`src/rtl/clk_div_multi_pkg.sv`:
```
// ----------------------------------------------------------------------------
// clkdiv_pkg : shared constants and helpers for the multi-channel clock divider.
//   CW_DEF       default half-period counter/register width
//   DEF_HALF_DEF default reset half-period (output period = 2*DEF_HALF)
//   CW_MAX       widest half-period supported by max1()
//   max1(x)      clamps a half-period of 0 up to 1
// ----------------------------------------------------------------------------
package clkdiv_pkg;

   localparam int unsigned CW_DEF       = 32;
   localparam int unsigned DEF_HALF_DEF = 100;
   localparam int unsigned CW_MAX       = 64;

   // A half-period of 0 would never wrap; 1 is the fastest legal rate (CLK_IN/2).
   function automatic logic [CW_MAX-1:0] max1(input logic [CW_MAX-1:0] x);
      return (x == '0) ? CW_MAX'(1) : x;
   endfunction

endpackage

```
`src/rtl/clk_div_multi_if.sv`:
```
// ----------------------------------------------------------------------------
// clk_div_multi_if : control/status bus of clk_div_multi.
//   sync       realign all channels          en        per-channel run enable
//   div_wr     half-period write strobe      div_sel   addressed channel
//   div_data   half-period write value       div_rdata active half-period of div_sel
//   div_pend   shadow written, not applied   CLK_OUT   divided clocks
//   tick       one-cycle pulse on each CLK_OUT rising edge
// master drives control (system side), slave is the divider.
// ----------------------------------------------------------------------------
interface clk_div_multi_if
   import clkdiv_pkg::*;
#(
   parameter int unsigned NCH = 4,
   parameter int unsigned CW  = CW_DEF
);

   localparam int unsigned SW = (NCH > 1) ? $clog2(NCH) : 1;

   logic            sync;
   logic [NCH-1:0]  en;
   logic            div_wr;
   logic [SW-1:0]   div_sel;
   logic [CW-1:0]   div_data;
   logic [CW-1:0]   div_rdata;
   logic [NCH-1:0]  div_pend;
   logic [NCH-1:0]  CLK_OUT;
   logic [NCH-1:0]  tick;

   modport master (
      output sync, en, div_wr, div_sel, div_data,
      input  div_rdata, div_pend, CLK_OUT, tick
   );

   modport slave (
      input  sync, en, div_wr, div_sel, div_data,
      output div_rdata, div_pend, CLK_OUT, tick
   );

endinterface

```
`src/rtl/clk_div_multi_chan.sv`:
```
// ----------------------------------------------------------------------------
// clk_div_chan : one 50%-duty divider channel with glitch-free reprogramming.
//   CLK_IN    system clock            clr       async active-high reset
//   en_i      run enable              sync_i    phase realign (clears cnt/out)
//   wr_i      half-period write       data_i    half-period value
//   active_o  half-period in use      pend_o    shadow awaiting transfer
//   clk_o     divided clock           tick_o    pulse on clk_o rising edge
// ----------------------------------------------------------------------------
module clk_div_chan
   import clkdiv_pkg::*;
#(
   parameter int unsigned CW       = CW_DEF,
   parameter int unsigned DEF_HALF = DEF_HALF_DEF
) (
   input  logic          CLK_IN,
   input  logic          clr,
   input  logic          en_i,
   input  logic          sync_i,
   input  logic          wr_i,
   input  logic [CW-1:0] data_i,
   output logic [CW-1:0] active_o,
   output logic          pend_o,
   output logic          clk_o,
   output logic          tick_o
);

   logic [CW-1:0] cnt_q, cnt_d;
   logic [CW-1:0] active_q, active_d;
   logic [CW-1:0] shadow_q, shadow_d;
   logic          pend_q, pend_d;
   logic          clk_q, clk_d;
   logic          tick_q, tick_d;
   logic          wrap;
   logic [CW-1:0] wdata;

   assign wrap  = en_i && (cnt_q == (active_q - CW'(1)));
   assign wdata = CW'(max1(CW_MAX'(data_i)));

   // Next state: sync beats write/transfer; new values land only on a wrap.
   always_comb begin
      cnt_d    = cnt_q;
      active_d = active_q;
      shadow_d = shadow_q;
      pend_d   = pend_q;
      clk_d    = clk_q;
      tick_d   = 1'b0;
      if (sync_i) begin
         cnt_d  = '0;
         clk_d  = 1'b0;
         pend_d = 1'b0;
         if (pend_q) begin
            active_d = shadow_q;
         end
      end else begin
         if (en_i) begin
            if (wrap) begin
               cnt_d  = '0;
               clk_d  = ~clk_q;
               tick_d = ~clk_q;
            end else begin
               cnt_d = cnt_q + CW'(1);
            end
         end
         if (wr_i) begin
            shadow_d = wdata;
            // A write landing on the wrap goes straight into use.
            if (wrap) begin
               active_d = wdata;
               pend_d   = 1'b0;
            end else begin
               pend_d = 1'b1;
            end
         end else if (wrap && pend_q) begin
            active_d = shadow_q;
            pend_d   = 1'b0;
         end
      end
   end

   // State registers.
   always_ff @(posedge CLK_IN or posedge clr) begin
      if (clr) begin
         cnt_q    <= '0;
         active_q <= CW'(DEF_HALF);
         shadow_q <= CW'(DEF_HALF);
         pend_q   <= 1'b0;
         clk_q    <= 1'b0;
         tick_q   <= 1'b0;
      end else begin
         cnt_q    <= cnt_d;
         active_q <= active_d;
         shadow_q <= shadow_d;
         pend_q   <= pend_d;
         clk_q    <= clk_d;
         tick_q   <= tick_d;
      end
   end

   assign active_o = active_q;
   assign pend_o   = pend_q;
   assign clk_o    = clk_q;
   assign tick_o   = tick_q;

endmodule

```
`src/rtl/clk_div_multi.sv`:
```
// ----------------------------------------------------------------------------
// clk_div_multi : NCH independent programmable 50%-duty clock dividers.
//   CLK_IN  system clock
//   clr     async active-high reset (all channels back to DEF_HALF)
//   bus     clk_div_multi_if.slave control/status bus
// div_rdata is combinational from the addressed channel's active half-period.
// ----------------------------------------------------------------------------
module clk_div_multi
   import clkdiv_pkg::*;
#(
   parameter int unsigned NCH      = 4,
   parameter int unsigned CW       = CW_DEF,
   parameter int unsigned DEF_HALF = DEF_HALF_DEF
) (
   input  logic           CLK_IN,
   input  logic           clr,
   clk_div_multi_if.slave bus
);

   logic [CW-1:0] active_w [NCH];

   for (genvar i = 0; i < NCH; i++) begin : g_chan
      logic wr_c;
      logic pend_w, clk_w, tick_w;

      // Per-channel write decode; out-of-range selects hit nothing.
      assign wr_c = bus.div_wr && (32'(bus.div_sel) == 32'(i));

      clk_div_chan #(
         .CW       (CW),
         .DEF_HALF (DEF_HALF)
      ) u_chan (
         .CLK_IN   (CLK_IN),
         .clr      (clr),
         .en_i     (bus.en[i]),
         .sync_i   (bus.sync),
         .wr_i     (wr_c),
         .data_i   (bus.div_data),
         .active_o (active_w[i]),
         .pend_o   (pend_w),
         .clk_o    (clk_w),
         .tick_o   (tick_w)
      );

      assign bus.div_pend[i] = pend_w;
      assign bus.CLK_OUT[i]  = clk_w;
      assign bus.tick[i]     = tick_w;
   end

   // Readback mux; unmapped selects read as zero.
   always_comb begin
      bus.div_rdata = '0;
      if (32'(bus.div_sel) < NCH) begin
         bus.div_rdata = active_w[bus.div_sel];
      end
   end

endmodule

```
`src/flat_wrapper.sv`:
```
// flat-port wrapper written by rule: the top's interface ports become plain ports
module clk_div_multi_flat import clkdiv_pkg::*;
#(
   parameter int unsigned NCH      = 4,
   parameter int unsigned CW       = CW_DEF,
   parameter int unsigned DEF_HALF = DEF_HALF_DEF
)
  (CLK_IN, clr, bus_sync, bus_en, bus_div_wr, bus_div_sel, bus_div_data, bus_div_rdata, bus_div_pend, bus_CLK_OUT, bus_tick);
  clk_div_multi_if #(.NCH(NCH), .CW(CW)) bus_i ();
  input  logic CLK_IN;
  input  logic clr;
  input wire logic [$bits(bus_i.sync)-1:0] bus_sync;
  input wire logic [$bits(bus_i.en)-1:0] bus_en;
  input wire logic [$bits(bus_i.div_wr)-1:0] bus_div_wr;
  input wire logic [$bits(bus_i.div_sel)-1:0] bus_div_sel;
  input wire logic [$bits(bus_i.div_data)-1:0] bus_div_data;
  output wire logic [$bits(bus_i.div_rdata)-1:0] bus_div_rdata;
  output wire logic [$bits(bus_i.div_pend)-1:0] bus_div_pend;
  output wire logic [$bits(bus_i.CLK_OUT)-1:0] bus_CLK_OUT;
  output wire logic [$bits(bus_i.tick)-1:0] bus_tick;
  assign bus_i.sync = bus_sync;
  assign bus_i.en = bus_en;
  assign bus_i.div_wr = bus_div_wr;
  assign bus_i.div_sel = bus_div_sel;
  assign bus_i.div_data = bus_div_data;
  assign bus_div_rdata = bus_i.div_rdata;
  assign bus_div_pend = bus_i.div_pend;
  assign bus_CLK_OUT = bus_i.CLK_OUT;
  assign bus_tick = bus_i.tick;
  clk_div_multi #(.NCH(NCH), .CW(CW), .DEF_HALF(DEF_HALF)) u_core (.CLK_IN(CLK_IN), .clr(clr), .bus(bus_i));
endmodule
```
`config.mk`:
```
export PLATFORM = asap7
export DESIGN_NAME = clk_div_multi_flat
export DESIGN_NICKNAME = d
export VERILOG_FILES = /design/src/rtl/clk_div_multi_pkg.sv /design/src/rtl/clk_div_multi_if.sv /design/src/rtl/clk_div_multi_chan.sv /design/src/rtl/clk_div_multi.sv /design/src/flat_wrapper.sv
export SDC_FILE = /design/constraint.sdc
export NUM_CORES = 1
export LEC_CHECK = 0
export ABC_AREA = 1
export BUFFER_PORTS_ARGS = -buffer_cell BUFx2_ASAP7_75t_R
export CAP_MARGIN = 5
export CORE_ASPECT_RATIO = 0.75
export CORE_MARGIN = 1.5
export CORE_UTILIZATION = 60
export CORNER = BC
export DETAILED_ROUTE_END_ITERATION = 10
export GPL_TIMING_DRIVEN = 0
export HOLD_SLACK_MARGIN = 8.0
export PLACE_DENSITY_LB_ADDON = 0.25
export RECOVER_POWER = 100
export SYNTH_ARGS = -nofsm -noshare
export SYNTH_HDL_FRONTEND = slang
export SYNTH_SLANG_ARGS = --single-unit
```
`constraint.sdc`:
```
# times in ps, capacitances in fF
create_clock -name CLK_IN -period 1590 [get_ports CLK_IN]
set_input_delay 159 -clock CLK_IN [delete_from_list [all_inputs] [get_ports CLK_IN]]
set_output_delay 159 -clock CLK_IN [all_outputs]
set_load 2 [all_outputs]
```
`asap7_excerpts/config.mk`:
```
# Some lines of asap7/config.mk
# A value set with ?= is a default, which the design's own settings replace.
export DONT_USE_CELLS          = *x1p*_ASAP7* *xp*_ASAP7*
export DONT_USE_CELLS          += SDF* ICG*
export IO_PLACER_H             ?= M4
export IO_PLACER_V             ?= M5
export PLACE_DENSITY ?= 0.60
export MIN_ROUTING_LAYER       ?= M2
export MIN_CLK_ROUTING_LAYER   ?= M4
export MAX_ROUTING_LAYER       ?= M7
```
`asap7_excerpts/tech.lef`:
```
# Some lines of asap7/lef/asap7_tech_1x_201209.lef
LAYER M2
  TYPE ROUTING ;
  DIRECTION HORIZONTAL ;
  WIDTH 0.018 ;
  PITCH 0.045 0.036 ;
END M2
LAYER M3
  TYPE ROUTING ;
  DIRECTION VERTICAL ;
  PITCH 0.036 ;
  WIDTH 0.018 ;
END M3
LAYER M4
  TYPE ROUTING ;
  DIRECTION HORIZONTAL ;
  PITCH 0.048 ;
  WIDTH 0.024 ;
END M4
LAYER M5
  TYPE ROUTING ;
  DIRECTION VERTICAL ;
  PITCH 0.048 ;
  WIDTH 0.024 ;
END M5
LAYER M6
  TYPE ROUTING ;
  DIRECTION HORIZONTAL ;
  PITCH 0.064 ;
  WIDTH 0.032 ;
END M6
LAYER M7
  TYPE ROUTING ;
  DIRECTION VERTICAL ;
  PITCH 0.064 ;
  WIDTH 0.032 ;
  TYPE ROUTING ;
  DIRECTION VERTICAL ;
END M7
# Some lines of asap7/lef/asap7sc7p5t_28_R_1x_220121a.lef
SITE asap7sc7p5t
  CLASS CORE ;
  SIZE 0.054 BY 0.270 ;
END asap7sc7p5t
```
`asap7_excerpts/setRC.tcl`:
```
# Some lines of asap7/setRC.tcl
# kohm/um and fF/um, for estimates until the routed wires are extracted.
set_layer_rc -layer M2 -resistance 4.62311E-02 -capacitance 1.84542E-01
set_layer_rc -layer M3 -resistance 3.63251E-02 -capacitance 1.53955E-01
set_layer_rc -layer M4 -resistance 2.03083E-02 -capacitance 1.89434E-01
set_layer_rc -layer M5 -resistance 1.93005E-02 -capacitance 1.71593E-01
set_layer_rc -layer M6 -resistance 1.18619E-02 -capacitance 1.76146E-01
set_layer_rc -layer M7 -resistance 1.25311E-02 -capacitance 1.47030E-01
set_wire_rc -signal -resistance 3.23151E-02 -capacitance 1.73323E-01
set_wire_rc -clock -resistance 5.13971E-02 -capacitance 1.44549E-01
```
`asap7_excerpts/cells.lib`:
```
/* An excerpt, not the whole library; the values are those that the flow read. Cells: for some kinds
   of gate, the type with the most instances after synthesis of run 1. It also covers part of the
   worst setup path after synthesis of run 1. Some of that path's arcs have their delay table, with
   only the index points near the path's slews and loads. Of an arc's conditions, only those that
   set its delay on the path are kept. All files have the units and conditions of the first. Other
   cells, attributes and tables are omitted. */
/* asap7/lib/NLDM/asap7sc7p5t_AO_RVT_FF_nldm_211120.lib.gz */
library (asap7sc7p5t_AO_RVT_FF_nldm_211120) {
  delay_model : table_lookup;
  capacitive_load_unit (1,ff);
  leakage_power_unit : "1pW";
  time_unit : "1ps";
  voltage_unit : "1V";
  input_threshold_pct_fall : 50;
  input_threshold_pct_rise : 50;
  nom_temperature : 0;
  nom_voltage : 0.77;
  output_threshold_pct_fall : 50;
  output_threshold_pct_rise : 50;
  slew_lower_threshold_pct_fall : 10;
  slew_lower_threshold_pct_rise : 10;
  slew_upper_threshold_pct_fall : 90;
  slew_upper_threshold_pct_rise : 90;
  operating_conditions (PVT_0P77V_0C) {
    process : 1;
    temperature : 0;
    voltage : 0.77;
  }
  lu_table_template (delay_template_7x7_x1) {
    variable_1 : input_net_transition;
    variable_2 : total_output_net_capacitance;
  }
  cell (AO221x1_ASAP7_75t_R) {
    area : 0.1458;
    pin (Y) {
      direction : output;
      function : "(A1 * A2) + (B1 * B2) + (C)";
      max_capacitance : 46.08;
      timing () {
        related_pin : "C";
        timing_sense : positive_unate;
        timing_type : combinational;
        when : "(A1 * !A2 * B1 * !B2)";
        cell_fall (delay_template_7x7_x1) {
          index_1 ("5, 10");
          index_2 ("1.44, 2.88");
          values ( \
            "23.5442, 27.8095", \
            "24.6781, 28.9409" \
          );
        }
      }
    }
    pin (A1) {
      direction : input;
      capacitance : 0.524398;
    }
    pin (A2) {
      direction : input;
      capacitance : 0.490212;
    }
    pin (B1) {
      direction : input;
      capacitance : 0.570435;
    }
    pin (B2) {
      direction : input;
      capacitance : 0.537586;
    }
    pin (C) {
      direction : input;
      capacitance : 0.534412;
    }
  }
  cell (AO22x1_ASAP7_75t_R) {
    area : 0.13122;
    pin (Y) {
      direction : output;
      function : "(A1 * A2) + (B1 * B2)";
      max_capacitance : 46.08;
      timing () {
        related_pin : "B1";
        timing_sense : positive_unate;
        timing_type : combinational;
        when : "(!A1 * A2 * B2)";
        cell_fall (delay_template_7x7_x1) {
          index_1 ("10, 20");
          index_2 ("0.72, 1.44");
          values ( \
            "19.3033, 21.6672", \
            "22.463, 24.8038" \
          );
        }
      }
    }
    pin (A1) {
      direction : input;
      capacitance : 0.415121;
    }
    pin (A2) {
      direction : input;
      capacitance : 0.451093;
    }
    pin (B1) {
      direction : input;
      capacitance : 0.439486;
    }
    pin (B2) {
      direction : input;
      capacitance : 0.466129;
    }
  }
}
/* asap7/lib/NLDM/asap7sc7p5t_INVBUF_RVT_FF_nldm_220122.lib.gz */
library (asap7sc7p5t_INVBUF_RVT_FF_nldm_211120) {
  lu_table_template (delay_template_7x7_x1) {
    variable_1 : input_net_transition;
    variable_2 : total_output_net_capacitance;
  }
  cell (BUFx2_ASAP7_75t_R) {
    area : 0.0729;
    pin (Y) {
      direction : output;
      function : "A";
      max_capacitance : 92.16;
      timing () {
        related_pin : "A";
        timing_sense : positive_unate;
        timing_type : combinational;
        cell_fall (delay_template_7x7_x1) {
          index_1 ("10, 20, 40");
          index_2 ("2.88, 5.76");
          values ( \
            "17.2451, 21.0313", \
            "20.3794, 24.1683", \
            "25.2633, 29.1814" \
          );
        }
      }
    }
    pin (A) {
      direction : input;
      capacitance : 0.577042;
    }
  }
  cell (INVx1_ASAP7_75t_R) {
    area : 0.04374;
    leakage_power () {
      value : 32.6162;
    }
    pin (Y) {
      direction : output;
      function : "!A";
      max_capacitance : 46.08;
      timing () {
        related_pin : "A";
        timing_sense : negative_unate;
        timing_type : combinational;
        cell_rise (delay_template_7x7_x1) {
          index_1 ("5, 10, 20");
          index_2 ("1.44, 2.88");
          values ( \
            "7.10554, 10.9386", \
            "8.77241, 12.5882", \
            "11.5546, 16.0743" \
          );
        }
      }
    }
    pin (A) {
      direction : input;
      capacitance : 0.683716;
    }
  }
}
/* asap7/lib/NLDM/asap7sc7p5t_SIMPLE_RVT_FF_nldm_211120.lib.gz */
library (asap7sc7p5t_SIMPLE_RVT_FF_nldm_250407) {
  lu_table_template (delay_template_7x7) {
    variable_1 : input_net_transition;
    variable_2 : total_output_net_capacitance;
  }
  cell (NAND2x1_ASAP7_75t_R) {
    area : 0.08748;
    cell_leakage_power : 73.0228;
    leakage_power () {
      value : 73.0228;
    }
    pin (Y) {
      direction : output;
      function : "(!A) + (!B)";
      max_capacitance : 46.08;
    }
    pin (A) {
      direction : input;
      capacitance : 1.07898;
    }
    pin (B) {
      direction : input;
      capacitance : 1.08055;
    }
  }
  cell (NOR2x1_ASAP7_75t_R) {
    area : 0.08748;
    cell_leakage_power : 45.8729;
    leakage_power () {
      value : 45.8729;
    }
    pin (Y) {
      direction : output;
      function : "(!A * !B)";
      max_capacitance : 46.08;
      timing () {
        related_pin : "B";
        timing_sense : negative_unate;
        timing_type : combinational;
        cell_fall (delay_template_7x7) {
          index_1 ("10, 20");
          index_2 ("2.88, 5.76");
          values ( \
            "12.5792, 19.3799", \
            "15.6103, 22.5113" \
          );
        }
      }
    }
    pin (A) {
      direction : input;
      capacitance : 1.08944;
    }
    pin (B) {
      direction : input;
      capacitance : 1.10419;
    }
  }
}
/* asap7/lib/NLDM/asap7sc7p5t_SEQ_RVT_FF_nldm_220123.lib */
library (asap7sc7p5t_SEQ_RVT_FF_nldm_220123) {
  cell (DFFASRHQNx1_ASAP7_75t_R) {
    area : 0.37908;
    leakage_power () {
      value : 190.671;
    }
    pin (QN) {
      direction : output;
      function : "IQN";
      max_capacitance : 46.08;
    }
    pin (CLK) {
      direction : input;
      capacitance : 0.503152;
    }
    pin (D) {
      direction : input;
      capacitance : 0.623429;
    }
    pin (RESETN) {
      direction : input;
      capacitance : 0.802909;
    }
    pin (SETN) {
      direction : input;
      capacitance : 1.16446;
    }
    ff (IQN,IQNN) {
      clear : "!SETN";
      clocked_on : "CLK";
      next_state : "!D";
      preset : "!RESETN";
    }
  }
}
```
Word level (Yosys, flattened, before mapping)

Cells that the tools add are included.

Output and inout bits: 44
Memories kept: 0
Bits in read-only memories: 0
Logic and storage cells: 168
Input bits: 42
Bits in writable memories: 0
Flip-flop bits (word level): 396
Bits in latches: 0

Shift-type cells: 0
Bitwise gates (word level): 6
Add/subtract/negate cells: 8
Equal/unequal tests: 15
$mul: 0
Div/mod/pow operators: 0
Mux-type cells: 76
Magnitude comparators: 1
Reduce and logical (&&, ||, !) cells: 38

Operators with widths:

| kind                  | number |
|---|---|
| $mux 32               | 35 |
| $add 32x1->32 const B | 4 |
| $eq 32x32->1          | 4 |
| $sub 32x1->32 const B | 4 |
| $bmux 32 s2           | 1 |
| $mux 1                | 40 |
| $logic_not 32->1      | 1 |
| $reduce_and 2->1      | 8 |
| $reduce_bool 2->1     | 8 |
| $logic_and 1x1->1     | 12 |
| $ne 3x2->1 const B    | 4 |
| $reduce_and 3->1      | 4 |
| $reduce_bool 3->1     | 4 |
| $ne 2x1->1 const B    | 4 |
| $not 1->1             | 5 |
| $eq 2x2->1 const B    | 2 |
| $ge 3x3->1 const B    | 1 |
| $not 2->3             | 1 |
| $eq 2x1->1 const B    | 1 |
| $logic_not 2->1       | 1 |

Longest topological paths before layout

Gate-level depths: netlist of run 1.

Depth after elaboration: 7
Gate-level depth with buffers: 18
Mapped depth without buffers: 16

Cells and area by module

A second synthesis of run 1 with hierarchy kept.

Cells, all modules: 3267
Area, all modules: 437.123 µm²

Modules (own cells, without submodules):

| module        | area an instance (µm²) | sequential area each (µm²) | instances | cells an instance |
|---|---|---|---|---|
| clk_div_chan  | 101.054                | 37.529                     | 4         | 735 |
| clk_div_multi | 32.907                 | 0.000                      | 1         | 327 |

Worst setup path before layout of run 1

No wires, ideal clock.

Path kind: input -> output
Start point: input port bus_div_sel[1]
End point: output port bus_div_rdata[30]
Path buffers: 1
Path slack: 1181.2 ps
Data required time: 1431.0 ps
Arrival: 249.8 ps
Stages on the path: 5
Cell sequence: INVx1 -> NOR2x1 -> BUFx2 -> AO22x1 -> AO221x1

Cells in the longest elaborated chain, start to end: 4

RTL lines:

| what                                        | line                | source |
|---|---|---|
| start: declaration                          | flat_wrapper.sv:15  | `input wire logic [$bits(bus_i.div_sel)-1:0] bus_div_sel;` |
| $not 2->3 (implied by the code)             | clk_div_multi.sv:54 | `bus.div_rdata = active_w[bus.div_sel];` |
| $bmux 32 s2                                 | clk_div_multi.sv:54 |  |
| $mux 32 (implied by the code) (2 in series) | clk_div_multi.sv:54 |  |
| end: declaration                            | flat_wrapper.sv:17  | `output wire logic [$bits(bus_i.div_rdata)-1:0] bus_div_rdata;` |

No other way between the ends. The select of a mux whose other input is x is not followed.

Use of the excerpt's cells after synthesis of run 1

Instances and area:

| cell             | number | area (µm²) |
|---|---|---|
| NAND2x1          | 430    | 37.616 |
| NOR2x1           | 399    | 34.905 |
| DFFASRHQNx1      | 396    | 150.116 |
| INVx1            | 390    | 17.059 |
| BUFx2            | 92     | 6.707 |
| AO22x1           | 33     | 4.330 |
| AO221x1          | 32     | 4.666 |
| other types (34) | 1242   | 155.627 |
| all cells        | 3014   | 411.025 |

Cell delays on the worst setup path before layout of run 1

No wires, ideal clock.

Path kind: input -> output
Input arrival: 159.0 ps

Arcs:

| cell    | pins    | transitions  | slew at the input (ps) | load (fF) | cell delay (ps) | arrival at the output (ps) |
|---|---|---|---|---|---|---|
| INVx1   | A to Y  | fall to rise | 0.0                    | 1.67      | 6.1             | 165.1 |
| NOR2x1  | B to Y  | rise to fall | 10.8                   | 3.69      | 14.7            | 179.8 |
| BUFx2   | A to Y  | fall to fall | 22.0                   | 5.05      | 23.7            | 203.5 |
| AO22x1  | B1 to Y | fall to fall | 15.9                   | 0.53      | 20.5            | 224.1 |
| AO221x1 | C to Y  | fall to fall | 7.4                    | 2.00      | 25.7            | 249.8 |

Arrival: 249.8 ps
Data required time: 1431.0 ps
Path slack: 1181.2 ps

==> implementation parameters, run 1 <==
Parameter                              Value

Timing
  Highest attainable clock frequency ... 1.83 GHz
  Min Hold Slack ... 38.9 ps
  Post-layout minimum cycle time ... 547 ps
  Count of final setup violators ... 0
  Fin. max-slew vios ... 0
  Slew headroom ... 27.9%
  Aggregate negative setup slack ... 0 ps
  Setup repair after global routing missed its margin ... false
  Hold violation total from the final report ... 0
  Post-route clock period utilization ... 34.4%
  Tightest Pin Transition ... 231 ps
  Worst clock skew ... 9.29 ps

Clocking
  PostCTS Resize Cnt ... 0
  TritonCTS clock tree ... done
  Hold buffers post-CTS ... 0
  Clock insertion delay at the later pin of the skew report ... 76 ps
  Number of setup buffers added after CTS ... 0
  CTS max path bufs ... 3
  Maximum level of the CTS H-tree ... 1
  Total clock sinks ... 396
  Clk pin slew, worst setup/hold paths ... 14 ps
  Clock tree root buffer cell ... BUFx8_ASAP7_75t_R
  CTS buffer count ... 21

Setup path
  Type of origin of the critical path ... input pin
  Depth of the worst register-to-register path ... 15
  Crit Path Class ... in -> async
  Worst-case register-to-register setup slack ... 1157 ps
  Crit end category ... asynchronous set/reset pin
  CP max FO ... 59
  Arrival time of the worst setup path ... 596 ps
  Launch point of the worst reg-to-reg path ... u_core.g_chan[1].u_chan.active_o[1]$_DFFE_PP0P_
  Endpoint of the worst register-to-register path ... u_core.g_chan[1].u_chan.active_o[4]$_DFFE_PP0P_
  Worst Path Required ... 1639 ps

Logic synthesis
  Share of synthesized cell area in and, or, nand and nor gates ... 33.5%
  Number of distinct library cell variants in the gate-level netlist after synthesis ... 41
  Most used standard cell by instance count after synthesis ... NAND2x1_ASAP7_75t_R
  Synth area leader ... DFFASRHQNx1_ASAP7_75t_R
  Fraction of the mapped netlist area in compound gates ... 13.5%
  Post-synthesis share of cell area spent on full adders, half adders and majority gates ... 0%
  Post-Syn Area ... 411 sq um
  Post-Synthesis Cells ... 3014
  Most frequent cells after synthesis ... 430 x NAND2x1_ASAP7_75t_R, 399 x NOR2x1_ASAP7_75t_R, 396 x DFFASRHQNx1_ASAP7_75t_R
  Count of warnings emitted by yosys ... 1
  Main combinational cell family by area after synthesis ... simple AND/OR/NAND/NOR gates
  Fraction of synthesis flops using an asynchronous set or reset pin ... 100%
  Area contributors post-synth ... DFFASRHQNx1_ASAP7_75t_R 37%, NAND2x1_ASAP7_75t_R 9.2%, NOR2x1_ASAP7_75t_R 8.5%
  Ys flop type ... DFFASRHQNx1_ASAP7_75t_R
  Parity-gate share of the synthesized area counting xor and xnor cells ... 9.64%
  Sequential area share after synthesis ... 36.5%
  Flops & latches, synth ... 396
  Syn avg cell area ... 0.136 sq um
  Top-area cell type share of the netlist area ... 36.5%

Hold path
  Hold path start ... u_core.g_chan[3].u_chan.clk_o$_DFFE_PP0P_
  Min-Delay Path Class ... reg -> reg
  Number of instances on the worst hold path ... 1
  Worst Hold End ... u_core.g_chan[3].u_chan.clk_o$_DFFE_PP0P_

Finish
  Net count of the finished layout ... 3566
  Share of post-route cells with drive strength above 1 ... 18.3%
  Growth of design area from synthesis to finish ... 9.02%
  Fraction of the core area covered by cells at the end of the flow ... 66.2%
  Count of antenna diodes in the layout ... 0

Floorplan
  Overall die width ... 33.2 um
  Core area ... 676 sq um
  Area of the die ... 853 sq um
  Floorplan die height ... 25.7 um
  Number of placement rows ... 83
  Effective utilization at floorplan ... 60.8%
  Number of top-level design ports ... 86

Pwr
  Maximum VDD drop ... 1310 uV
  Power density over cell area ... 3030 nW/um^2
  Leakage ... 226 nW

Routing
  Number of violations reported at the end of detailed-routing iteration 0 ... 697
  Number of search-and-repair iterations in the first detailed-routing pass ... 4
  Count of nets left with antenna violations after detail routing ... 0
  Post-detailed-route via-to-cell ratio ... 7.65
  Detailed-route wire length ... 9.76 mm
  # DRC ... 0
  Post-detailed-route wirelength per cell ... 2.60 um
  Vias after detailed routing ... 28600

Global route
  Via count of the first global-routing pass ... 25600
  Combined global-route utilization of all metal layers ... 13.4%
  First-pass GRT wire length ... 14.5 mm
  Largest net degree at the start of global routing ... 60
  Leftover overflow at the end of global routing ... 0

Run
  Max-capacitance violation count ... 0

Status
  Outcome ... complete, no violations

Placed design
  Number of buffer cells added on primary ports ... 85
  Post-DP HPWL ... 7.94 mm
  RePlAce Congestion ... 0.648
[metrics by stage]
stage	power [mW]	std cells	setup WS, ps	cell area (sq um)
finish	1.36	3746	1043	448
global route	1.40	3746	1032	448
CTS	1.36	3746	1117	452
detailed placement	1.09	3709	1118	443
global placement	1.09	3702	79.9	441
floorplan	1.00	3409	384	428
[state kept, by name, indices dropped and copies added (netlist names)]
name and count:
u_core.g_chan.u_chan.clk_o 4, u_core.g_chan.u_chan.tick_o 4, u_core.g_chan.u_chan.shadow_q 128, u_core.g_chan.u_chan.cnt_q 128, u_core.g_chan.u_chan.pend_o 4, u_core.g_chan.u_chan.active_o 128
[worst max path at each step]
stage	start	to	slack (ps)	cells after the start
floorplan	clr	u_core.g_chan[0].u_chan.active_o[2]$_DFFE_PP1P_	384	1
global placement	clr	u_core.g_chan[1].u_chan.active_o[6]$_DFFE_PP1P_	80	2
detailed placement	bus_div_sel[1]	bus_div_rdata[5]	1118	7
CTS	bus_div_sel[1]	bus_div_rdata[5]	1117	7
global route	clr	u_core.g_chan[1].u_chan.shadow_q[6]$_DFFE_PP1P_	1032	5
finish	clr	u_core.g_chan[1].u_chan.active_o[5]$_DFFE_PP1P_	1043	5
[power by group]
part | internal (mW) | switching (mW) | total [mW]
Combinational | 0.264 | 0.373 | 0.638
Clock | 0.134 | 0.142 | 0.276
Sequential | 0.377 | 0.0685 | 0.446
Total | 0.776 | 0.584 | 1.36
[final cells by class]
type	count	area [sq um]
Clock inverter	12	1.62
Fill cell	3465	228
Tap cell	208	6.07
Clock buffer	25	7.17
Buffer	126	9.52
Multi-Input combinational cell	2100	232
Tie cell	396	17.3
Inverter	391	17.1
Timing Repair Buffer	92	6.71
Sequential cell	396	150
[logic make-up after synthesis]
family,Yosys count
compound gates,508
xor+xnor,247
buf+inv,517
flops,396
other cells,1
simple gates,1345
[layer usage]
metal  track usage [%]  wire [um]  vias up
M1                   -          -    10300
M2                32.9       3280    15800
M3                25.0       4410     2361
M4                6.26       1840      218
M5                1.53        179       28
M6               0.407         49        0
M7                   0          0        -
[placed cells by master, fill, tap and decap left out, types with 117 or more instances in the layout]
cell type and count:
NAND2x1_ASAP7_75t_R 435, NOR2x1_ASAP7_75t_R 404, DFFASRHQNx1_ASAP7_75t_R 396, TIEHIx1_ASAP7_75t_R 396
INVx1_ASAP7_75t_R 390, BUFx2_ASAP7_75t_R 209, XOR2x2_ASAP7_75t_R 190, AO21x1_ASAP7_75t_R 189
OAI21x1_ASAP7_75t_R 185, NAND3x1_ASAP7_75t_R 154, AND3x1_ASAP7_75t_R 117
[worst max-delay path, cell delays in order]
cell	delay [ps]
BUFx2_ASAP7_75t_R	11
INVx1_ASAP7_75t_R	81
BUFx2_ASAP7_75t_R	83
BUFx2_ASAP7_75t_R	85
BUFx2_ASAP7_75t_R	93
No activity file was read; power rests on OpenSTA's default activity.
==> run 2, diff against run 1 <==
Clock period 1590 ps to 510 ps, I/O delays scaled along.
==> implementation parameters, run 2 (same netlist as run 1, synthesis figures left out) <==
Parameter                              Value

Setup path
  Library cell contributing the largest single delay on the critical path ... DFFASRHQNx1_ASAP7_75t_R
  Kind of cell with the highest combined delay on the critical path ... simple AND/OR/NAND/NOR gates
  Arrival time of the worst setup path ... 482 ps (-114 ps)
  Crit Path Class ... reg -> reg
  Crit path top cell by count ... NOR2x1_ASAP7_75t_R
  CP max FO ... 10 (-83%)
  Worst Path Required ... 566 ps (-1073 ps)
  Largest incremental delay on the critical path ... 55 ps (-38 ps)
  Number of buffer and inverter stages on the critical path ... 1 (-4)
  Cell Chain, Critical Path ... NAND2x2, NOR2x1, NAND2x1, NOR2x1, NAND2x1, NOR2x1, XOR2x2, XOR2x1, NOR2x1, NAND2x1, NOR2x1, AOI21x1, BUFx2, AND3x4
  Type of origin of the critical path ... flip-flop
  Crit end category ... flip-flop

Floorplan
  Overall die width ... 33.2 um (unchanged)
  Core area ... 676 sq um (unchanged)
  Floorplan die height ... 25.7 um (unchanged)
  Number of placement rows ... 83 (unchanged)
  Number of top-level design ports ... 86 (unchanged)
  Area of the die ... 853 sq um (unchanged)
  Effective utilization at floorplan ... 60.8% (unchanged)

Finish
  Fraction of the core area covered by cells at the end of the flow ... 66.8% (+0.57 points)
  Filler cell count ... 3530 (+1.9%)
  Register cell area after layout ... 150 sq um (unchanged)
  Multi-input logic area ... 232 sq um (unchanged)
  Net count of the finished layout ... 3601 (+0.98%)
  Final standard cell count with taps included and fillers excluded ... 3782 (+0.96%)
  Most frequent standard cell in the layout excluding fill and tap cells ... NAND2x1_ASAP7_75t_R
  Count of antenna diodes in the layout ... 0 (unchanged)
  Most frequent cells in the layout ... 435 x NAND2x1_ASAP7_75t_R, 404 x NOR2x1_ASAP7_75t_R, 396 x DFFASRHQNx1_ASAP7_75t_R, 396 x TIEHIx1_ASAP7_75t_R, 389 x INVx1_ASAP7_75t_R
  Share of post-route cells with drive strength above 1 ... 19.1% (+0.85 points)
  Final standard cell area without fillers ... 452 sq um (+0.87%)
  Growth of design area from synthesis to finish ... 9.96%

Timing
  Slew headroom ... -13.4% (-41 points)
  Hold violation total from the final report ... 0 (unchanged)
  Post-layout minimum cycle time ... 426 ps
  Post-route clock period utilization ... 83.6%
  Tightest Pin Transition ... 363 ps (+132 ps)
  Fin. max-slew vios ... 88 (+88)
  Count of final setup violators ... 0 (unchanged)
  Highest attainable clock frequency ... 2.35 GHz
  Min Hold Slack ... 14.3 ps (-24.5 ps)
  Worst clock skew ... 9.47 ps (+0.188 ps)
  Setup repair after global routing missed its margin ... false

Global route
  Via count of the first global-routing pass ... 25300 (-0.88%)
  Combined global-route utilization of all metal layers ... 13.2% (-0.13 points)
  First-pass GRT wire length ... 14.4 mm (-0.91%)
  Largest net degree at the start of global routing ... 144 (+140%)
  Leftover overflow at the end of global routing ... 0 (unchanged)

Routing
  Post-detailed-route via-to-cell ratio ... 7.59 (-0.69%)
  Vias after detailed routing ... 28700 (+0.27%)
  Count of nets left with antenna violations after detail routing ... 0 (unchanged)
  Post-detailed-route wirelength per cell ... 2.57 um (-1.3%)
  Number of search-and-repair iterations in the first detailed-routing pass ... 5 (+1)
  Number of violations reported at the end of detailed-routing iteration 0 ... 749 (+7.5%)
  Detailed-route wire length ... 9.73 mm (-0.31%)
  # DRC ... 0 (unchanged)

Status
  Outcome ... finished with violations
  Failing checks ... max-capacitance violations, max-slew violations

Pwr
  Power density over cell area ... 9510 nW/um^2 (+210%)
  Leakage ... 230 nW (+1.4%)
  Final total power ... 4.30 mW (+220%)
  Maximum VDD drop ... 3890 uV (+200%)

Clocking
  Clk pin slew, worst setup/hold paths ... 25 ps (+11 ps)
  Clock tree root buffer cell ... BUFx8_ASAP7_75t_R
  Maximum level of the CTS H-tree ... 1 (unchanged)
  Clock insertion delay at the later pin of the skew report ... 76 ps (about the same)
  CTS buffer count ... 22 (+4.8%)
  CTS max path bufs ... 3 (unchanged)
  TritonCTS clock tree ... done
  Total clock sinks ... 396 (unchanged)
  Number of setup buffers added after CTS ... 0 (unchanged)

Placed design
  Number of buffer cells added on primary ports ... 85 (unchanged)
  Cell Count Post-Placement ... 3705 (-0.11%)
  RePlAce Congestion ... 0.658 (+1.6%)
  Post-DP HPWL ... 7.87 mm (-0.94%)
  Cell area after placement ... 442 sq um (-0.24%)

Run
  Max-capacitance violation count ... 1 (+1)

Hold path
  Min-Delay Path Class ... in -> reg
## run 2: cell types whose count changed in the layout (fill, tap and decap cells not counted), sizes merged
cell	change
BUF	+41
CKINVDC	-1
INV	-4
## run 2: final cells by class
class / count / area share [%]
multi-input combinational: 2100 / 51.4
sequential: 396 / 33.2
tie: 396 / 3.83
inverter: 391 / 3.82
timing repair buffer: 126 / 2.17
buffer: 126 / 2.10
clock buffer: 32 / 1.89
tap: 208 / 1.34
clock inverter: 7 / 0.203
## run 2: worst min-delay path, stage by stage
cell and delay, ps:
BUFx2_ASAP7_75t_R 10, BUFx2_ASAP7_75t_R 20, AO21x1_ASAP7_75t_R 23
## run 2: timing repair
item | CTS | global route
resized for setup | 0 | 0
endpoints found under the hold margin | 184 | 1
hold buffers | 37 | 1
## run 2: report_power, final
group | total, mW | switching, mW | internal, mW | leakage [nW]
clock | 0.919 | 0.437 | 0.481 | 9.05
combinational | 1.99 | 1.16 | 0.831 | 177
sequential | 1.39 | 0.213 | 1.18 | 43.5
total | 4.30 | 1.81 | 2.49 | 230
## run 2: per-stage QoR
| stage | setup slack, ps | setup TNS, ps |
|---|---|---|
| 6_report | 83.6 | 0 |
| 5_1_grt | 68.9 | 0 |
| 4_1_cts | 124 | 0 |
| 3_5_place_dp | 129 | 0 |
| 3_3_place_gp | -81.5 | -653 |
| 2_1_floorplan | 104 | 0 |
## run 2: metal layers
metal  up-vias  track usage [%]  routed length [um]
M3        2310             24.5                4360
M7           -            0.117                   9
M2       15800             32.5                3290
M5          30             1.79                 223
M4         240             6.32                1790
M6           2            0.450                  57
M1       10300                -                   -
## run 2: path summary, 6_finish.rpt
check,slack (ps),end,startpoint,cells after the start
max,84,u_core.g_chan[1].u_chan.cnt_q[1]$_DFFE_PP0P_,u_core.g_chan[1].u_chan.active_o[1]$_DFFE_PP0P_,14
min,14,u_core.g_chan[2].u_chan.shadow_q[13]$_DFFE_PP0P_,bus_div_data[13],3
max reg2reg,84,u_core.g_chan[1].u_chan.cnt_q[1]$_DFFE_PP0P_,u_core.g_chan[1].u_chan.active_o[1]$_DFFE_PP0P_,14
min reg2reg,40,u_core.g_chan[3].u_chan.clk_o$_DFFE_PP0P_,u_core.g_chan[3].u_chan.clk_o$_DFFE_PP0P_,1
max in group asynchronous,119,u_core.g_chan[1].u_chan.active_o[2]$_DFFE_PP1P_,clr,8
min in group asynchronous,21,u_core.g_chan[2].u_chan.cnt_q[1]$_DFFE_PP0P_,clr,5
==> run 3, diff against run 2 <==
Settings changed: ABC_AREA 1 to 0, CORE_UTILIZATION 60 to 57.
Clock period 510 ps to 370 ps, I/O delays scaled along.
==> implementation parameters, run 3 <==
Parameter                              Value

Hold path
  Hold path start ... bus_en[3]
  Worst Hold End ... u_core.g_chan[3].u_chan.cnt_q[0]$_DFFE_PP0P_
  Min-Delay Path Class ... in -> reg
  Number of instances on the worst hold path ... 5 (+2)

Pwr
  Maximum VDD drop ... 5980 uV (+54%)
  Leakage ... 218 nW (-5.2%)
  Final total power ... 5.14 mW (+20%)
  Power density over cell area ... 12300 nW/um^2 (+29%)

Clocking
  CTS buffer count ... 21 (-4.5%)
  Total clock sinks ... 396 (unchanged)
  TritonCTS clock tree ... done
  CTS max path bufs ... 3 (unchanged)
  Clock insertion delay at the later pin of the skew report ... 73 ps (-3 ps)
  Clk pin slew, worst setup/hold paths ... 17 ps (-8 ps)
  Clock tree root buffer cell ... BUFx8_ASAP7_75t_R
  Maximum level of the CTS H-tree ... 1 (unchanged)

Routing
  Detailed-route wire length ... 10.1 mm (+4.3%)
  Number of search-and-repair iterations in the first detailed-routing pass ... 4 (-1)
  Post-detailed-route wirelength per cell ... 3.02 um (+17%)
  Total M4 wirelength after detailed routing ... 2.13 mm (+19%)
  Routed length on M2 ... 3.18 mm (-3.3%)
  Count of nets left with antenna violations after detail routing ... 0 (unchanged)
  # DRC ... 0 (unchanged)
  Number of violations reported at the end of detailed-routing iteration 0 ... 843 (+13%)
  Vias after detailed routing ... 28600 (-0.28%)
  M3 wire len ... 4.50 mm (+3.3%)
  Post-detailed-route via-to-cell ratio ... 8.52 (+12%)

Logic synthesis
  Sequential area share after synthesis ... 40.2% (+3.7 points)
  Most used standard cell by instance count after synthesis ... DFFASRHQNx1_ASAP7_75t_R
  Parity-gate share of the synthesized area counting xor and xnor cells ... 9.89% (+0.25 points)
  Area contributors post-synth ... DFFASRHQNx1_ASAP7_75t_R 40%, NAND2x1_ASAP7_75t_R 8.2%, XOR2x2_ASAP7_75t_R 5.1%
  Main combinational cell family by area after synthesis ... simple AND/OR/NAND/NOR gates
  Syn avg cell area ... 0.146 sq um (+7.4%)
  Post-Synthesis Cells ... 2550 (-15%)
  Ys flop type ... DFFASRHQNx1_ASAP7_75t_R
  Count of warnings emitted by yosys ... 1 (unchanged)
  Post-Syn Area ... 373 sq um (-9.2%)
  Most frequent cells after synthesis ... 396 x DFFASRHQNx1_ASAP7_75t_R, 349 x NAND2x1_ASAP7_75t_R, 142 x AND3x1_ASAP7_75t_R
  Share of synthesized cell area in and, or, nand and nor gates ... 26.1% (-7.4 points)
  Number of distinct library cell variants in the gate-level netlist after synthesis ... 45 (+9.8%)
  Synth area leader ... DFFASRHQNx1_ASAP7_75t_R
  Fraction of the mapped netlist area in compound gates ... 17.5% (+4.0 points)
  Top-area cell type share of the netlist area ... 40.2% (+3.7 points)
  Post-synthesis share of cell area spent on full adders, half adders and majority gates ... 0.0351% (+0.035 points)
  Flops & latches, synth ... 396 (unchanged)
  Fraction of synthesis flops using an asynchronous set or reset pin ... 100% (unchanged)

Timing
  Post-route clock period utilization ... 99.2% (+16 points)
  Post-layout minimum cycle time ... 367 ps (-59.5 ps)
  Min Hold Slack ... 10.7 ps (-3.67 ps)
  Hold violation total from the final report ... 0 (unchanged)
  Worst clock skew ... 9.06 ps (-0.411 ps)
  Slew headroom ... -51.5% (-38 points)
  Tightest Pin Transition ... 485 ps (+122 ps)
  Highest attainable clock frequency ... 2.73 GHz (+16%)
  Fin. max-slew vios ... 219 (+150%)
  Count of final setup violators ... 0 (unchanged)
  Setup repair after global routing missed its margin ... false

Placed design
  RePlAce Congestion ... 0.808 (+23%)
  Cell area after placement ... 404 sq um (-8.5%)
  Number of buffer cells added on primary ports ... 83 (-2.4%)
  Post-DP HPWL ... 7.34 mm (-6.7%)

Finish
  Final standard cell area without fillers ... 419 sq um (-7.4%)
  Most frequent cells in the layout ... 396 x DFFASRHQNx1_ASAP7_75t_R, 396 x TIEHIx1_ASAP7_75t_R, 349 x NAND2x1_ASAP7_75t_R
  Count of antenna diodes in the layout ... 0 (unchanged)
  Share of post-route cells with drive strength above 1 ... 31.8% (+13 points)
  Net count of the finished layout ... 3186 (-12%)
  Growth of design area from synthesis to finish ... 12.1%
  Fraction of the core area covered by cells at the end of the flow ... 64.8% (-2.0 points)

Floorplan
  Number of top-level design ports ... 86 (unchanged)
  Core area ... 646 sq um (-4.5%)
  Floorplan die height ... 25.2 um (-2.0%)
  Overall die width ... 32.6 um (-2.0%)
  Number of placement rows ... 81 (-2.4%)
  Effective utilization at floorplan ... 57.8% (-3.0 points)
  Area of the die ... 819 sq um (-3.9%)

Global route
  First-pass GRT wire length ... 14.8 mm (+2.8%)
  Combined global-route utilization of all metal layers ... 14.3% (+1.0 points)
  Via count of the first global-routing pass ... 24300 (-4.0%)
  Largest net degree at the start of global routing ... 147 (+2.1%)
  Leftover overflow at the end of global routing ... 0 (unchanged)

Setup path
  Worst Path Required ... 424 ps (-142 ps)
  Largest incremental delay on the critical path ... 63 ps (+8 ps)
  Depth of the worst register-to-register path ... 11 (-3)
  Crit Path Class ... reg -> reg
  Cell Chain, Critical Path ... AND5x2, BUFx4f, AND4x1, XNOR2x2, AOI211x1, AND5x1, AND4x1, BUFx3, NOR2x2, BUFx3, OAI22x1
  CP max FO ... 10 (unchanged)
  Library cell contributing the largest single delay on the critical path ... DFFASRHQNx1_ASAP7_75t_R
  Crit end category ... flip-flop
  Type of origin of the critical path ... flip-flop
  Launch point of the worst reg-to-reg path ... u_core.g_chan[1].u_chan.active_o[4]$_DFFE_PP0P_
  Arrival time of the worst setup path ... 420 ps (-62 ps)
  Endpoint of the worst register-to-register path ... u_core.g_chan[1].u_chan.active_o[18]$_DFFE_PP0P_
  Worst-case register-to-register setup slack ... 3 ps (-81 ps)

Status
  Outcome ... finished with violations
  Failing checks ... max-capacitance violations, max-slew violations

Run
  Max-capacitance violation count ... 1 (unchanged)
==> run 3: cell count changes after synthesis, sizes merged, moves of 72 or more <==
cell   before  now
INV       391  131
AO21      189  117
BUF       126  205
OAI22       1  128
NOR2      409   37
OR3         8   89
NAND2     472  349
OA21       17  121
OAI21     185   93
NAND3     155   17
==> run 3: through the flow <==
stage / std cells / worst slack [ps] / TNS, ps
2_1_floorplan: 2945 / 47.1 / 0
6_report: 3361 / 3.11 / 0
5_1_grt: 3361 / 0.127 / 0
4_1_cts: 3356 / 6.00 / 0
3_3_place_gp: 3231 / -84.9 / -1139
3_5_place_dp: 3234 / 13.9 / 0
==> run 3: layer usage <==
layer	share of wire (%)	GRT usage, %
M2	31	33.8
M3	44	26.1
M4	21	8.92
M5	1.9	1.52
M6	1.3	0.762
M7	0	0
==> run 3: kinds of logic after synthesis <==
| group | after synthesis |
|---|---|
| simple gates | 1024 |
| flops | 396 |
| buf+inv | 336 |
| compound gates | 562 |
| fa+ha+maj | 1 |
| xor+xnor | 230 |
| other cells | 1 |
==> run 3: critical path, delay by kind of cell (launching register included) <==
kind	cells	cell delay, ps
AOI/OAI and AO/OA	2	25
and+or+nand+nor	5	148
DFF	1	63
buffers and inverters	3	72
xor gates and xnor gates	1	30
==> run 3: where the power goes <==
group | internal, mW | switching (mW) | leakage (nW)
Combinational | 0.988 | 1.08 | 165
Sequential | 1.63 | 0.271 | 45.1
Clock | 0.578 | 0.595 | 8.02
Total | 3.19 | 1.95 | 218
==> run 3: cell type report <==
type	instances	area (sq um)
well taps	203	5.92
clock buffers	27	7.36
inverters	131	5.88
plain buffers	205	17.2
fillers	3251	227
multi-input cells	1817	200
tie cells	396	17.3
clock inverters	10	1.37
repair buffers	176	13.2
flip-flops and latches	396	150
==> run 3: how the worst max path moves through the flow <==
stage / start / end / slack (ps) / cells past startpoint
6_report: u_core.g_chan[1].u_chan.active_o[4]$_DFFE_PP0P_ / u_core.g_chan[1].u_chan.active_o[18]$_DFFE_PP0P_ / 3 / 11
3_5_place_dp: u_core.g_chan[1].u_chan.active_o[14]$_DFFE_PP0P_ / u_core.g_chan[1].u_chan.active_o[19]$_DFFE_PP0P_ / 14 / 12
5_1_grt: u_core.g_chan[1].u_chan.active_o[15]$_DFFE_PP0P_ / u_core.g_chan[1].u_chan.cnt_q[31]$_DFFE_PP0P_ / 0.1 / 12
2_1_floorplan: u_core.g_chan[2].u_chan.cnt_q[4]$_DFFE_PP0P_ / u_core.g_chan[2].u_chan.cnt_q[31]$_DFFE_PP0P_ / 47 / 9
4_1_cts: u_core.g_chan[1].u_chan.active_o[3]$_DFFE_PP0P_ / u_core.g_chan[1].u_chan.active_o[18]$_DFFE_PP0P_ / 6 / 11
3_3_place_gp: clr / u_core.g_chan[3].u_chan.active_o[6]$_DFFE_PP1P_ / -85 / 2
==> run 3: what timing repair did <==
action,4_1_cts,5_1_grt
endpoints found under the setup margin,0,1
setup buffers,0,3
gates resized for setup,0,0
hold buffers,85,1
hold endpoints to repair,320,1
